--- src/rtl/pilha_param.sv ---
// Parametrised operand stack: LIFO with dual push sources, binary-op replace,
// DUP/SWAP/CLEAR, combinational TOS/NOS taps and sticky error flags.

module pilha_cell #(
  parameter int              WIDTH = 8,
  parameter int              CW    = 5,
  parameter logic [CW-1:0]   ID    = '0
) (
  input  logic             clock,
  input  logic             we0,
  input  logic [CW-1:0]    a0,
  input  logic [WIDTH-1:0] d0,
  input  logic             we1,
  input  logic [CW-1:0]    a1,
  input  logic [WIDTH-1:0] d1,
  output logic [WIDTH-1:0] q
);
  // Storage is deliberately not reset; indice alone defines what is valid.
  always_ff @(posedge clock) begin
    if (we0 && a0 == ID)      q <= d0;
    else if (we1 && a1 == ID) q <= d1;
  end
endmodule

module pilha_param #(
  parameter int WIDTH = 8,
  parameter int DEPTH = 16,
  localparam int CW   = $clog2(DEPTH+1)
) (
  input  logic             clock,
  input  logic             reset,
  input  logic [2:0]       op,
  input  logic [WIDTH-1:0] din_UC,
  input  logic [WIDTH-1:0] din_ULA,
  input  logic             err_clr,
  output logic [WIDTH-1:0] dout,
  output logic [WIDTH-1:0] dout2,
  output logic [CW-1:0]    indice,
  output logic             empty,
  output logic             full,
  output logic             overflow,
  output logic             underflow
);
  typedef enum logic [2:0] {
    OP_NOP, OP_PUSH_UC, OP_PUSH_ULA, OP_POP,
    OP_REPLACE2, OP_DUP, OP_SWAP, OP_CLEAR
  } op_e;

  typedef struct packed {
    logic             en;
    logic [CW-1:0]    addr;
    logic [WIDTH-1:0] data;
  } wport_t;

  localparam logic [CW-1:0] ONE = CW'(1);
  localparam logic [CW-1:0] TWO = CW'(2);
  localparam logic [CW-1:0] DEP = CW'(DEPTH);

  op_e                         opc;
  logic [DEPTH-1:0][WIDTH-1:0] mem;
  logic [CW-1:0]               tos_idx, nos_idx, ind_n;
  logic [WIDTH-1:0]            tos, nos;
  logic                        ovf_set, udf_set;
  wport_t                      wp0, wp1;

  assign opc     = op_e'(op);
  assign tos_idx = indice - ONE;
  assign nos_idx = indice - TWO;
  assign empty   = (indice == '0);
  assign full    = (indice == DEP);
  assign dout    = tos;
  assign dout2   = nos;

  always_comb begin
    tos = '0;
    nos = '0;
    for (int i = 0; i < DEPTH; i++) begin
      if (indice >= ONE && tos_idx == CW'(i)) tos = mem[i];
      if (indice >= TWO && nos_idx == CW'(i)) nos = mem[i];
    end
  end

  // Two write ports: SWAP is the only op that touches two entries.
  always_comb begin
    ind_n   = indice;
    ovf_set = 1'b0;
    udf_set = 1'b0;
    wp0     = '0;
    wp1     = '0;
    case (opc)
      OP_PUSH_UC, OP_PUSH_ULA: begin
        if (full) ovf_set = 1'b1;
        else begin
          wp0   = '{1'b1, indice, (opc == OP_PUSH_UC) ? din_UC : din_ULA};
          ind_n = indice + ONE;
        end
      end
      OP_POP: begin
        if (empty) udf_set = 1'b1;
        else       ind_n   = tos_idx;
      end
      OP_REPLACE2: begin
        if (indice < TWO) udf_set = 1'b1;
        else begin
          wp0   = '{1'b1, nos_idx, din_ULA};
          ind_n = tos_idx;
        end
      end
      OP_DUP: begin
        // Empty takes priority: nothing to duplicate is an underflow.
        if (empty)     udf_set = 1'b1;
        else if (full) ovf_set = 1'b1;
        else begin
          wp0   = '{1'b1, indice, tos};
          ind_n = indice + ONE;
        end
      end
      OP_SWAP: begin
        if (indice < TWO) udf_set = 1'b1;
        else begin
          wp0 = '{1'b1, tos_idx, nos};
          wp1 = '{1'b1, nos_idx, tos};
        end
      end
      OP_CLEAR: ind_n = '0;
      default: ;
    endcase
  end

  // Writes are gated by reset so an edge seen while in reset changes nothing.
  for (genvar i = 0; i < DEPTH; i++) begin : g_cell
    pilha_cell #(.WIDTH(WIDTH), .CW(CW), .ID(CW'(i))) u_cell (
      .clock (clock),
      .we0   (wp0.en & reset),
      .a0    (wp0.addr),
      .d0    (wp0.data),
      .we1   (wp1.en & reset),
      .a1    (wp1.addr),
      .d1    (wp1.data),
      .q     (mem[i])
    );
  end

  always_ff @(posedge clock or negedge reset) begin
    if (!reset) begin
      indice    <= '0;
      overflow  <= 1'b0;
      underflow <= 1'b0;
    end else begin
      indice    <= ind_n;
      overflow  <= ovf_set | (overflow  & ~err_clr);
      underflow <= udf_set | (underflow & ~err_clr);
    end
  end
endmodule

--- config.mk ---
export PLATFORM = asap7
export DESIGN_NAME = pilha_param
export DESIGN_NICKNAME = d
export VERILOG_FILES = /design/src/rtl/pilha_param.sv
export SDC_FILE = /design/constraint.sdc
export NUM_CORES = 1
export LEC_CHECK = 0
export BUFFER_PORTS_ARGS = -buffer_cell BUFx2_ASAP7_75t_R
export CAP_MARGIN = 20
export CORE_ASPECT_RATIO = 0.9
export CORE_UTILIZATION = 45
export CORNER = WC
export DETAILED_ROUTE_END_ITERATION = 7
export SLEW_MARGIN = 20
export SYNTH_ARGS = -nofsm -noshare
export SYNTH_HDL_FRONTEND = slang
export SYNTH_HIERARCHICAL = 1
export SYNTH_MINIMUM_KEEP_SIZE = 0
export SYNTH_SLANG_ARGS = --single-unit
--- constraint.sdc ---
# times in ps, capacitances in fF
create_clock -name clock -period 1022 [get_ports clock]
set_clock_uncertainty 20 [all_clocks]
set_input_delay 204.4 -clock clock [delete_from_list [all_inputs] [get_ports clock]]
set_output_delay 204.4 -clock clock [all_outputs]
set_load 0.5 [all_outputs]
==> summary.txt <==
first-pass GRT wire length: 8030 um
flop2flop setup slack: 144 ps
RSZ-0062 raised after global routing: false
Slew headroom: 22.1%
Crit Path Category: reg2out
Yosys top cell area share: 20.4%
FF-to-FF Start: indice[1]$_DFFE_PN0P_
Final GP Congestion: 0.686
Wirelength per Cell: 3.57 um
largest net degree at the start of global routing: 51
FFs w/ async S/R, synth: 5.19%
Reg2Reg Depth: 12
post-synthesis compound-gate area fraction: 35.9%
share of layout cells above drive strength 1: 35.2%
CP max FO: 12
DP HPWL: 3900 um
Final Hold Fails: 0
Leakage: 2230 nW
area share of fa/ha/maj cells after synthesis: 0%
count of different cell masters after synthesis: 50
critical path required time: 798 ps
min Tclk post-route: 990 ps
Worst-Margin Slew: 249 ps
Final Power: 0.984 mW
Final ANT Viol Nets: 0
CP Data Arrival Time: 766 ps
pre-CTS setup slack: 95.2 ps
CP endpoint kind: output pin
1st-pass router iterations: 6
Hold WC Path Type: in2async
Rows: 70
setup TNS: 0 ps
via count: 15419
initial core utilization: 45.7%
PnR worst setup slack: 32.1 ps
grt ovf: 0
power per cell area: 5190 nW/um^2
worst r2r dst: g_cell[8].u_cell/q[5]$_DFFE_PP_
die height: 21.1 um
Main synth FF type: DFFHQNx1
slowest stage delay, CP: 151 ps
outcome: finished, final reports clean
nature of the critical path startpoint: register
die width: 23.3 um
CTS Sinks: 135
register area share after synthesis: 21.8%
CTS max path bufs: 2
Clock transition at path regs: 25 ps
Syn Inst Count: 1443
I/O pin count: 47
final hold slack: 51.4 ps
Synth warnings: 48
H-tree lvl count: 4
#FFs+latches synth: 135
Worst-Skew Late Latency: 135 ps
fin nets: 1490
post-synthesis simple-gate area fraction: 30.0%
area grow syn2layout: 3.60%
XOR/XNOR share of the synthesized area: 0.263%
IO Port Bufs: 46
Worst path slowest cell: DFFASRHQNx1
Max-cap violations: 0
most used cell, CP: BUFx2
Tcrit/Tclk final: 96.9%
DR vias/cell: 9.51
Setup Viol. Count Final: 0
ANT cells: 0
root buf cell: BUFx4
Post-Syn Area: 183 um^2
filler instances: 2035
Core ar.: 401 um^2
TritonCTS clock tree: built
vias in the first global route: 12446
synth top area cells: DFFHQNx1, OA31x2, INVx1, OA22x2, AND3x1
initial drt markers: 453
die area: 492 um^2
VDD IR max: 0.00229 V
area leader, netlist: DFFHQNx1
hold-fix buffers at CTS: 0
Max Fclk: 1010 MHz
crit-path cells: BUFx2 > NAND2x1 > OR4x1 > OA21x2 > OA31x2 > OA222x2 > OR2x2 > AO21x1 > BUFx2
main combinational cell family by area after synthesis: compound AO/OA/AOI/OAI gates
DRC viols: 0
drt total wl: 5790 um
Tot GR Track Use: 13.8%
syn_area_per_cell: 0.127 um^2
total CTS buffers: 17
fin. max-slew vios: 0
[cell usage after synthesis, drive strengths merged, types with 3 or more instances]
library cell / n
OR2: 30
NAND3: 33
AND4: 31
OAI22: 3
DFFHQN: 128
OR5: 3
AO222: 22
AND2: 46
AO21: 94
OA31: 100
NOR2: 95
AND3: 96
AND5: 23
AOI21: 8
AO221: 19
OA211: 12
NOR3: 38
OR3: 14
BUF: 92
OAI21: 5
OR4: 55
INV: 242
AO22: 7
DFFASRHQN: 7
AO32: 57
NAND2: 34
OA21: 73
OA22: 68
[critical path: cells and delay by family, from the launching register on]
kind,cells,cell delay (ps)
DFF,1,151
buffers and inverters,2,116
and+or+nand+nor,3,169
AOI/OAI and AO/OA,4,191
[worst max-delay path by stage]
stage / startpoint / to / slack (ps) / depth (start not counted)
after floorplan: indice[1]$_DFFE_PN0P_ / g_cell[15].u_cell/q[0]$_DFFE_PP_ / 149 / 13
after global placement: op[0] / g_cell[7].u_cell/q[5]$_DFFE_PP_ / 105 / 11
after detailed placement: op[0] / g_cell[7].u_cell/q[3]$_DFFE_PP_ / 95 / 11
after CTS: indice[0]$_DFFE_PN0P_ / dout[6] / 16 / 7
after global routing: indice[4]$_DFFE_PN0P_ / dout2[1] / 14 / 9
final: indice[4]$_DFFE_PN0P_ / dout2[1] / 32 / 9
[registers in the layout, summed over array words and instances (netlist names)]
signal,flops
overflow,1
g_cell.u_cell/q,128
indice,5
underflow,1
[layer usage]
layer | part of all wire [%] | routed length, um | GRT usage (%) | vias to the layer above
M1 | - | - | - | 5363
M2 | 36 | 2110 | 34.1 | 8456
M3 | 45 | 2590 | 25.4 | 1425
M4 | 16 | 916 | 5.00 | 173
M5 | 2.8 | 165 | 2.89 | 2
M6 | 0.052 | 3 | 0 | 0
M7 | 0 | 0 | 0 | -
[cell usage in the layout, fill, tap and decap left out, drive strengths merged, types with 33 or more instances in the layout]
cell type	instances
AO21	94
BUF	109
DFFHQN	128
NOR2	95
AND2	46
NAND2	34
OR4	55
NOR3	38
OA31	100
AO32	57
INV	253
NAND3	33
OA22	68
AND3	96
OA21	73
[cell type report]
| cell class | count | area [um^2] | share of cell area (%) |
|---|---|---|---|
| Inverter | 242 | 10.7 | 5.63 |
| Tie cell | 7 | 0.306 | 0.161 |
| Clock buffer | 17 | 3.37 | 1.78 |
| Clock inverter | 15 | 2.26 | 1.19 |
| Sequential cell | 135 | 40.0 | 21.1 |
| Timing Repair Buffer | 92 | 7.81 | 4.12 |
| Multi-Input combinational cell | 973 | 121 | 63.9 |
| Tap cell | 140 | 4.08 | 2.15 |
[metrics by stage]
| step | util, % | cell area [um^2] | instances |
|---|---|---|---|
| after floorplan | - | 183 | 1449 |
| after global placement | 45.4 | 182 | 1572 |
| after detailed placement | 45.4 | 182 | 1572 |
| after CTS | 46.8 | 188 | 1604 |
| after global routing | 47.3 | 190 | 1621 |
| final | 47.3 | 190 | 1621 |
[power by group]
group	switching (mW)	leakage [nW]	internal, mW
logic	0.348	1730	0.261
registers	0.0287	408	0.223
clock network	0.0600	93.7	0.0612
total	0.437	2230	0.545
[cells by family after synthesis]
logic type | Yosys count
other | 1
buffers and inverters | 334
and+or+nand+nor | 498
DFF | 135
AOI/OAI and AO/OA | 472
xor gates and xnor gates | 3
[timing repair]
| item | in CTS | in global routing |
|---|---|---|
| setup buffers | 0 | 7 |
| setup endpoints to repair | 0 | 6 |
| gates resized for setup | 0 | 0 |
Note: power is estimated with default switching activity, not from simulation.
